[src/rtl/dev_uart_tx.sv]
// 8N1 UART transmitter with a small byte FIFO, paced by an 8x-baud TIC strobe.
// Even parity bit between data and stop is compiled in with DEV_UART_TX_PARITY_EN.
module dev_uart_tx #(
  parameter int FIFO_DEPTH = 4
) (
  input  logic       CLK,
  input  logic       RST,
  input  logic       TIC,
  input  logic [7:0] TxDAT,
  input  logic       TxSTB,
  output logic       TxD,
  output logic       TxFULL,
  output logic       TxEMPTY,
  output logic       TxBUSY,
  output logic       TxOVF
);

  localparam int AW = (FIFO_DEPTH > 1) ? $clog2(FIFO_DEPTH) : 1;
  localparam int CW = AW + 1;

  localparam logic [2:0] S_IDLE   = 3'd0;
  localparam logic [2:0] S_START  = 3'd1;
  localparam logic [2:0] S_DATA   = 3'd2;
  localparam logic [2:0] S_STOP   = 3'd3;
`ifdef DEV_UART_TX_PARITY_EN
  localparam logic [2:0] S_PARITY = 3'd4;
`endif

  logic [7:0]    r_mem [FIFO_DEPTH];
  logic [AW-1:0] r_wptr;
  logic [AW-1:0] r_rptr;
  logic [CW-1:0] r_cnt;
  logic          r_full;
  logic          r_empty;
  logic          r_ovf;

  logic [2:0]    r_state;
  logic [2:0]    r_tcnt;
  logic [2:0]    r_bidx;
  logic [7:0]    r_shift;
  logic          r_txd;
  logic          r_busy;
`ifdef DEV_UART_TX_PARITY_EN
  logic          r_par;
`endif

  logic          w_push;
  logic          w_pop;
  logic [CW-1:0] w_cnt_nxt;

  // Acceptance looks only at the registered full flag, so a pop in the same
  // cycle never rescues a write into a full FIFO.
  assign w_push = TxSTB && !r_full;
  assign w_pop  = TIC && !r_empty &&
                  ((r_state == S_IDLE) || ((r_state == S_STOP) && (r_tcnt == 3'd0)));

  always_comb begin
    w_cnt_nxt = r_cnt;
    if (w_push && !w_pop)
      w_cnt_nxt = r_cnt + CW'(1);
    else if (!w_push && w_pop)
      w_cnt_nxt = r_cnt - CW'(1);
  end

  always_ff @(posedge CLK) begin
    if (w_push)
      r_mem[r_wptr] <= TxDAT;
  end

  always_ff @(posedge CLK) begin
    if (RST) begin
      r_wptr  <= '0;
      r_rptr  <= '0;
      r_cnt   <= '0;
      r_full  <= 1'b0;
      r_empty <= 1'b1;
      r_ovf   <= 1'b0;
    end else begin
      if (w_push)
        r_wptr <= r_wptr + AW'(1);
      if (w_pop)
        r_rptr <= r_rptr + AW'(1);
      r_cnt   <= w_cnt_nxt;
      r_full  <= (w_cnt_nxt == CW'(FIFO_DEPTH));
      r_empty <= (w_cnt_nxt == '0);
      r_ovf   <= TxSTB && r_full;
    end
  end

  // tcnt counts down the 8 TICs of the current bit; state moves only when it hits 0.
  always_ff @(posedge CLK) begin
    if (RST) begin
      r_state <= S_IDLE;
      r_tcnt  <= 3'd0;
      r_bidx  <= 3'd0;
      r_shift <= 8'd0;
      r_txd   <= 1'b1;
      r_busy  <= 1'b0;
`ifdef DEV_UART_TX_PARITY_EN
      r_par   <= 1'b0;
`endif
    end else if (TIC) begin
      if ((r_state != S_IDLE) && (r_tcnt != 3'd0)) begin
        r_tcnt <= r_tcnt - 3'd1;
      end else begin
        case (r_state)
          S_IDLE, S_STOP: begin
            if (w_pop) begin
              r_shift <= r_mem[r_rptr];
`ifdef DEV_UART_TX_PARITY_EN
              r_par   <= ^r_mem[r_rptr];
`endif
              r_txd   <= 1'b0;
              r_tcnt  <= 3'd7;
              r_state <= S_START;
              r_busy  <= 1'b1;
            end else begin
              r_txd   <= 1'b1;
              r_state <= S_IDLE;
              r_busy  <= 1'b0;
            end
          end
          S_START: begin
            r_txd   <= r_shift[0];
            r_bidx  <= 3'd0;
            r_tcnt  <= 3'd7;
            r_state <= S_DATA;
          end
          S_DATA: begin
            r_tcnt <= 3'd7;
            if (r_bidx == 3'd7) begin
`ifdef DEV_UART_TX_PARITY_EN
              r_txd   <= r_par;
              r_state <= S_PARITY;
`else
              r_txd   <= 1'b1;
              r_state <= S_STOP;
`endif
            end else begin
              r_shift <= r_shift >> 1;
              r_txd   <= r_shift[1];
              r_bidx  <= r_bidx + 3'd1;
            end
          end
`ifdef DEV_UART_TX_PARITY_EN
          S_PARITY: begin
            r_txd   <= 1'b1;
            r_tcnt  <= 3'd7;
            r_state <= S_STOP;
          end
`endif
          default: begin
            r_txd   <= 1'b1;
            r_state <= S_IDLE;
            r_busy  <= 1'b0;
          end
        endcase
      end
    end
  end

  assign TxD     = r_txd;
  assign TxFULL  = r_full;
  assign TxEMPTY = r_empty;
  assign TxBUSY  = r_busy;
  assign TxOVF   = r_ovf;

endmodule

[config.mk]
export PLATFORM = asap7
export DESIGN_NAME = dev_uart_tx
export DESIGN_NICKNAME = d
export VERILOG_FILES = /design/src/rtl/dev_uart_tx.sv
export SDC_FILE = /design/constraint.sdc
export NUM_CORES = 1
export LEC_CHECK = 0
export BUFFER_PORTS_ARGS = -buffer_cell BUFx2_ASAP7_75t_R
export CORE_MARGIN = 1.2
export CORE_UTILIZATION = 50
export CORNER = TC
export CTS_CLUSTER_SIZE = 24
export DETAILED_ROUTE_END_ITERATION = 16
export GPL_ROUTABILITY_DRIVEN = 0
export PLACE_DENSITY = 0.69
export SETUP_SLACK_MARGIN = 10.0
export SYNTH_ARGS = -nofsm -noshare
export SYNTH_HDL_FRONTEND = slang
export SYNTH_SLANG_ARGS = --single-unit
[constraint.sdc]
# times in ps, capacitances in fF
create_clock -name CLK -period 540 [get_ports CLK]
set_input_delay 81 -clock CLK [delete_from_list [all_inputs] [get_ports CLK]]
set_output_delay 81 -clock CLK [all_outputs]
set_load 2 [all_outputs]
-- After elaboration in Yosys (flattened, before gate mapping)
Memories as Yosys holds them, arrays and structs flattened. A register that Yosys moved wholly into a read port is not among the register bits.
Index checks and enable logic that the tools add are counted.
- bits in latches: 0
- register bits: 29
- memory bits (read-only): 0
- output and inout port bits: 5
- memories kept: 1
- memory bits (writable): 32
- input bits: 12
- logic and storage cells: 81
- memories (name ; words ; width ; rd ports ; clocked after Yosys merged registers in ; write ports ; line ; source):
    r_mem ; 4 ; 8 ; 1 ; 1 ; 1 ; 29 ; logic [7:0] r_mem [FIFO_DEPTH];
- magnitude comparators: 0
- bitwise gates (word level): 2
- shifts and indexed selects: 0
- eq/ne operators: 9
- $add $sub $neg: 6
- reductions and logical operators: 29
- divide/modulo/power cells: 0
- muxes and demuxes: 22
- $mul: 0
- operators with widths (cell ; count):
    $mux W3 ; 6
    $mux W8 ; 2
    $pmux W8 S2 ; 1
    $pmux W3 S2 ; 2
    $logic_not A3 Y1 ; 3
    $pmux W3 S3 ; 1
    $reduce_and A3 Y1 ; 3
    $reduce_bool A3 Y1 ; 3
    $logic_and A1 B1 Y1 ; 8
    $add A3 B1 Y3 const B ; 2
    $eq A3 B2 Y1 const B ; 2
    $eq A3 B3 Y1 const B ; 2
    $mux W1 ; 6
    $ne A2 B2 Y1 const B ; 3
    $sub A3 B1 Y3 const B ; 2
    $reduce_and A5 Y1 ; 1
    $add A2 B1 Y2 const B ; 2
    $logic_not A1 Y1 ; 4
    $mux W2 ; 2
    $reduce_and A4 Y1 ; 1
    $reduce_bool A2 Y1 ; 2
    $reduce_or A2 Y1 ; 2
    $eq A3 B1 Y1 const B ; 1
    $ne A3 B3 Y1 const B ; 1
    5 further kinds ; 6

-- Logic depth before layout (Yosys ltp)
Gate-level depths: netlist of the first run.
- word-level depth: 8
- depth in mapped cells: 7
- depth with buffers taken out: 5

-- Least setup slack after synthesis of the first run
OpenSTA, ideal clock, no wires.
- path kind: flip-flop to flip-flop
- start point: register r_state[0]
- end point: register r_cnt[2]
- arrival: 246.2 ps
- path buffers: 1
- stages on the path, launching flop included: 7
- path slack: 272.3 ps
- cell sequence: DFFHQNx1 > AO32x2 > AND4x2 > BUFx6f > AND4x2 > OAI21x1 > AOI21x1
- cells in the longest elaborated chain, start to end: 7
- RTL lines (what ; line ; source):
    from (decl) ; 37 ; logic [2:0] r_state;
    from (signal assigned) ; 93 ; r_state <= S_IDLE;
    from (signal assigned) ; 115 ; r_state <= S_START;
    from (signal assigned) ; 119 ; r_state <= S_IDLE;
    $eq A3 B2 Y1 ; 55 ; ((r_state == S_IDLE) || ((r_state == S_STOP) && (r_tcnt == 3'd0)));
    $logic_and A1 B1 Y1 ; 55 ;
    $logic_or A1 B1 Y1 * ; 55 ;
    $logic_and A1 B1 Y1 * ; 54 ; assign w_pop = TIC && !r_empty &&
    $logic_and A1 B1 Y1 / $logic_not A1 Y1 (equally long branches) ; 61, 59 ;
    $mux W3 / $logic_and A1 B1 Y1 (equally long branches) ; 61, 59 ;
    $mux W3 * ; 59 ; if (w_push && !w_pop)
    to (signal assigned) ; 83 ; r_cnt <= w_cnt_nxt;
    to (decl) ; 32 ; logic [CW-1:0] r_cnt;
Mark *: on every way between the ends. The rest lies on a longest branch, timed or not.
A chain may end at the register's enable or synchronous reset.

-- Worst setup path in the final report of the first run
- start point: register r_state[1]
- end point: register r_empty (netlist: TxEMPTY)
- cells in the longest elaborated chain, start to end: 8
- RTL lines (what ; line ; source):
    $eq A3 B2 Y1 ; 55 ;
    $logic_and A1 B1 Y1 ; 55 ;
    $logic_or A1 B1 Y1 * ; 55 ;
    $logic_and A1 B1 Y1 * ; 54 ;
    $logic_and A1 B1 Y1 / $logic_not A1 Y1 (equally long branches) ; 61, 59 ;
    $mux W3 / $logic_and A1 B1 Y1 (equally long branches) ; 61, 59 ;
    $mux W3 * ; 59 ;
    $logic_not A3 Y1 * ; 85 ; r_empty <= (w_cnt_nxt == '0);
    to (signal assigned) ; 85 ;
    to (decl) ; 34 ; logic r_empty;
Marked as above.

==> impl_results.md, run 1 <==
* Outcome: finished, final reports clean
* Critical path's slowest cell: DFFHQNx1
* Syn Area/Cell at 0.126 um2
* Post-CTS setup buffers at 0
* CTS tree: done
* Final worst path period share at 0.571
* Final hold vios at 0
* Critical path fanouts, max at 14
* Mapped Cells at 338
* Worst min path class: input pin to flop
* DR top layer: M5
* CTS sink count at 62
* CTS buffer count at 9
* Max_cap viols at 0
* Critical path's top delay family: simple AND/OR/NAND/NOR gates
* Area of the multi-input gates at 21.4 um2
* Crit path largest cell delay at 82 ps
* Die X at 11.6 um
* Syn nets at 350
* DRT M2 WL at 306 um
* CORE AREA at 81.8 um2
* Top FF cell, synth: DFFHQNx1
* RR Startpoint: r_state[1]
* Num ports at 17
* GRT Overall Usage at 0.0642
* Hold-fix buffers, CTS at 0
* Largest net degree at the start of global routing at 33
* Syn Std Cell Area at 42.7 um2
* Leak at 36.7 nW
* Nets at 360
* Final worst setup slack at 232 ps
* RSZ-0062 raised after global routing: no
* DRC Markers at 0
* First-pass GRT wire length at 1.13 mm
* Clock tree buffer depth at 2
* WL M3 at 318 um
* Total power density per cell area at 9180 nW/um2
* Clk Latency, worst-skew pair at 61 ps
* Pre-CTS WS at 240 ps
* Crit-path cells: AO32x2 > AND4x2 > XNOR2x2 > AND4x1 > OR4x2
* Slew margin rel. at 0.183
* Resize count post-CTS at 0
* Final setup fails at 0
* Initial detailed-routing violation count at 76
* Crit path DAT at 365 ps
* R2R depth at 5
* HPWL after DPL at 469 um
* Area grow syn2layout at 6.94%
* Reg clk slew, reported paths at 31 ps
* Antenna-violating nets left at 0
* Yosys warns at 1
* Min-delay src: TxSTB
* Endpoint class of the critical path: flop
* Register area at 18.1 um2
* Fin. max-slew vios at 0
* Tot Pwr at 419 uW
* DR vias/cell at 6.72
* Worst reg2reg path endpoint: TxEMPTY
* Share of layout cells above drive strength 1 at 0.235
* Cell Rows at 33
* Die area at 135 um2
* Hold WS at 35.3 ps
* CTS root buf: BUFx2
* Vias in the first global route at 2,516
* Type of origin of the critical path: flop
* Crit path buf inv count at 0
* Sequential area share after synthesis at 0.424
* Slew of the pin with the lowest slew margin at 261 ps
* Yosys cell types at 30
* Ant diodes at 0
* Routed len/inst at 1.65 um
* Starting density of the core at 0.522
* Setup TNS at 0 ps
* Fin crit period at 308 ps
* Worst path required time at 597 ps
* Yosys reg bits at 62
* Asr flop ratio synth at 0
* M4 wire length at 42 um
* Hold Path Sink: TxOVF
* Port bufs at 16
* First-pass DRT Iterations at 3
* Max rail drop VDD at 1.50 mV
* WS Path Type: flop to flop
* R2R Setup Slk at 232 ps
* Via Count at 2,815
* Drt total wl at 692 um
* Worst Skew at 5.43 ps
* F_max at 3.25 GHz
* Die Y at 11.6 um
* Total grt overflow at 0
* H-tree depth at 3
* Worst hold path depth at 2
* Fillers at 456
## registers in the layout, indices dropped and copies added, names as in the netlist, named ones only
register  count
TxFULL        1
r_bidx        3
TxOVF         1
TxBUSY        1
r_state       2
r_tcnt        3
r_wptr        2
r_rptr        2
r_cnt         3
TxD           1
r_shift       8
r_mem        32
TxEMPTY       1
## per-layer routing
metal  up-vias  track usage
M1        1170            -
M2        1516        0.153
M3         105        0.116
M4          24       0.0174
M5           0       0.0288
M6           0            0
M7           -            0
## worst reg2reg max path: stages (launching register included)
cell,delay (ps)
DFFHQNx1,82
AO32x2,48
AND4x2,63
XNOR2x2,49
AND4x1,19
OR4x2,44
## cell families (layout without fill, tap and decap cells)
group / count (synthesis) / in the layout / share of synthesized area
buffers and inverters: 57 / 72 / 0.0735
AOI/OAI and AO/OA: 80 / 80 / 0.197
xor gates and xnor gates: 6 / 6 / 0.0226
and+or+nand+nor: 133 / 133 / 0.284
DFF: 62 / 62 / 0.424
## stage by stage
stage          instance area, um2   util  std cells
2_1_floorplan                42.7      -        338
3_3_place_gp                 44.4  0.542        403
3_5_place_dp                 44.4  0.542        403
4_1_cts                      45.6  0.558        419
5_1_grt                      45.6  0.558        419
6_report                     45.6  0.558        419
## cell usage in the layout (no fill, tap or decap), types with 2 or more instances in the layout
cell type and n:
BUFx4f 2, INVx1 40, OR3x1 16, AND2x2 12, OR4x1 2, AND4x1 10
NAND2x1 33, OR2x2 3, AND5x1 2, OA21x2 5, BUFx2 27, NOR2x1 36
AOI21x1 5, AO21x1 36, AO32x1 8, OA211x2 18, AND3x1 13, AND4x2 2
INVx3 3, DFFHQNx1 62, XNOR2x2 6, OAI21x1 3
## where the power goes
part	leakage (nW)	internal [mW]	total [mW]	switching, mW
clock network	1.25	0.0291	0.0777	0.0486
logic	21.4	0.0658	0.119	0.0534
registers	14.0	0.194	0.222	0.0274
## cell type report
type / instances / area share
clock inverter: 3 / 0.00479
inverter: 40 / 0.0384
tap: 66 / 0.0422
timing repair buffer: 16 / 0.0256
multi-input combinational: 219 / 0.470
sequential: 62 / 0.396
clock buffer: 13 / 0.0227
## worst max-delay path by stage
stage,start,endpoint,depth (start not counted)
3_3_place_gp,r_state[1],TxEMPTY,5
6_report,r_state[1],TxEMPTY,5
5_1_grt,r_state[1],TxEMPTY,5
2_1_floorplan,r_state[0],r_cnt[2],6
4_1_cts,r_state[1],TxEMPTY,5
3_5_place_dp,r_state[1],TxEMPTY,5
## synth_stat cells, types with 2 or more instances
| cell type | number | share of area |
|---|---|---|
| AND4x2 | 2 | 0.0055 |
| OR2x2 | 3 | 0.0062 |
| NOR2x1 | 36 | 0.074 |
| OAI21x1 | 3 | 0.0082 |
| BUFx2 | 15 | 0.026 |
| OR4x1 | 2 | 0.0048 |
| AND3x1 | 13 | 0.027 |
| OR3x1 | 16 | 0.033 |
| AND2x2 | 12 | 0.025 |
| AOI21x1 | 5 | 0.014 |
| AO21x1 | 36 | 0.074 |
| BUFx6f | 2 | 0.0068 |
| AND5x1 | 2 | 0.0055 |
| OA21x2 | 5 | 0.012 |
| INVx1 | 40 | 0.041 |
| NAND2x1 | 33 | 0.068 |
| XNOR2x2 | 6 | 0.023 |
| DFFHQNx1 | 62 | 0.42 |
| AO32x1 | 8 | 0.022 |
| OA211x2 | 18 | 0.049 |
| AND4x1 | 10 | 0.024 |
No activity file was read; power rests on OpenSTA's default activity.
==> run 2, diff against run 1 <==
==> constraint.sdc (replaced) <==
# times in ps, capacitances in fF
create_clock -name CLK -period 290 [get_ports CLK]
set_input_delay 43.5 -clock CLK [delete_from_list [all_inputs] [get_ports CLK]]
set_output_delay 43.5 -clock CLK [all_outputs]
set_load 2 [all_outputs]
==> run 2 against run 1 <==
Utilization increased by 3.4 points; maximum frequency increased by 14%; critical endpoint is now r_cnt[2]; clock power increased by 150%; routed wire length increased by 3.9%; clock skew increased by 0.59 ps; non-clock buffer count increased by 27.
==> impl_results.md, run 2 (synthesized netlist as in run 1, its figures left out) <==
* Type of origin of the critical path: flop
* R2R depth at 6
* Starting density of the core at 0.522
* R2R Setup Slk at 19 ps
* Reg clk slew, reported paths at 33 ps
* H-tree depth at 3
* Endpoint class of the critical path: flop
* RSZ-0062 raised after global routing: no
* Worst Skew at 6.02 ps
* Cell Rows at 33
* Biggest register: r_mem
* Die Y at 11.6 um
* Final hold vios at 0
* CTS tree: done
* Leak at 41.1 nW
* Register area at 18.1 um2
* Slew of the pin with the lowest slew margin at 95.6 ps
* Antenna-violating nets left at 0
* DRT M2 WL at 296 um
* Setup TNS at 0 ps
* Initial detailed-routing violation count at 74
* Worst reg2reg path endpoint: r_cnt[2]
* Hold Path Sink: TxOVF
* Clock tree buffer depth at 2
* Largest net degree at the start of global routing at 33
* Die X at 11.6 um
* Slew margin rel. at 0.701
* Max_cap viols at 0
* Vias in the first global route at 2,742
* Nets at 387
* Total power density per cell area at 17,400 nW/um2
* Fin crit period at 271 ps
* Critical path fanouts, max at 6
* Final worst path period share at 0.934
* Largest register FFs at 32
* CTS root buf: BUFx2
* WS Path Type: flop to flop
* Area grow syn2layout at 13.4%
* DRC Markers at 0
* Routed len/inst at 1.62 um
* Crit path DAT at 319 ps
* Worst hold path depth at 3
* Via Count at 2,950
* Min-delay src: TxSTB
* Total grt overflow at 0
* Worst path required time at 338 ps
* M4 wire length at 54 um
* Non-Filler Instances at 445
* WL M3 at 341 um
* Fillers at 472
* CTS buffer count at 9
* Final setup fails at 0
* Dpl cells at 417
* Most frequent cells in the layout: DFFHQNx1 (62), INVx1 (40), NOR2x1 (36), AO21x1 (36), BUFx2 (34)
* Clk Latency, worst-skew pair at 63 ps
* Most common cell after layout, fill and taps aside: DFFHQNx1
* Outcome: finished, final reports clean
* Port bufs at 16
* Area of the multi-input gates at 21.5 um2
* RR Startpoint: r_state[0]
* F_max at 3.69 GHz
* Num ports at 17
* Die area at 135 um2
* HPWL after DPL at 482 um
* CORE AREA at 81.8 um2
* DR vias/cell at 6.63
* CTS sink count at 62
* Fin. max-slew vios at 0
* Share of layout cells above drive strength 1 at 0.290
* First-pass DRT Iterations at 4
* GRT Overall Usage at 0.0684
* Max rail drop VDD at 5.46 mV
* DR top layer: M5
* Drt total wl at 719 um
* First-pass GRT wire length at 1.19 mm
* Ant diodes at 0
* Worst min path class: input pin to flop
* Registers with the most flip-flops: r_mem (32), r_shift (8)
[run 2: cell count changes in the layout (fill, tap and decap cells not counted), sizes merged]
cell	before	now
BUF	29	57
INV	43	41
[run 2: through the flow]
stage	total power, mW	worst slack (ps)	hold WS (ps)	util	area, um2
2_1_floorplan	0.624	22.3	46.1	-	42.7
3_3_place_gp	0.651	14.1	58.6	0.557	45.6
4_1_cts	0.839	10.8	0.0154	0.583	47.7
3_5_place_dp	0.654	10.7	59.1	0.557	45.6
6_report	0.841	19.3	12.9	0.592	48.4
5_1_grt	0.870	12.2	7.59	0.592	48.4
[run 2: timing repair]
item                                    in CTS  in global routing
gates resized for setup                      0                  1
pin swaps                                    0                  1
hold buffers                                 4                  5
setup buffers                                1                  3
endpoints found under the setup margin       2                  8
endpoints found under the hold margin        5                 14
gates cloned                                 0                  0
[run 2: worst max path at each step]
| stage | startpoint | endpoint | slack (ps) | depth (start not counted) |
|---|---|---|---|---|
| 3_5_place_dp | r_state[1] | TxEMPTY | 11 | 6 |
| 4_1_cts | r_state[0] | r_cnt[2] | 11 | 6 |
| 6_report | r_state[0] | r_cnt[2] | 19 | 6 |
| 2_1_floorplan | r_state[0] | r_cnt[2] | 22 | 6 |
| 5_1_grt | r_state[1] | r_shift[3] | 12 | 7 |
| 3_3_place_gp | r_state[1] | TxEMPTY | 14 | 6 |
[run 2: cell type report]
class,count,share of cell area
inverter,40,0.0362
tap,66,0.0398
timing repair buffer,43,0.0714
sequential,62,0.374
clock buffer,14,0.0340
multi-input combinational,219,0.444
clock inverter,1,0.00151
[run 2: where the power goes]
part / switching, mW / internal (mW) / total [mW]
clock network: 0.0926 / 0.0995 / 0.192
logic: 0.108 / 0.134 / 0.242
registers: 0.0449 / 0.362 / 0.407
total: 0.245 / 0.596 / 0.841
[run 2: layer usage]
metal | track usage | up-vias
M1 | - | 1223
M2 | 0.153 | 1574
M3 | 0.133 | 129
M4 | 0.0191 | 24
M5 | 0.0303 | 0
M6 | 0 | 0
M7 | 0 | -
[run 2: critical path: stages (launching register included)]
cell	delay, ps
DFFHQNx1	67
AO32x2	44
AND4x2	51
BUFx3	29
AND4x2	39
OAI21x1	12
AOI21x1	13
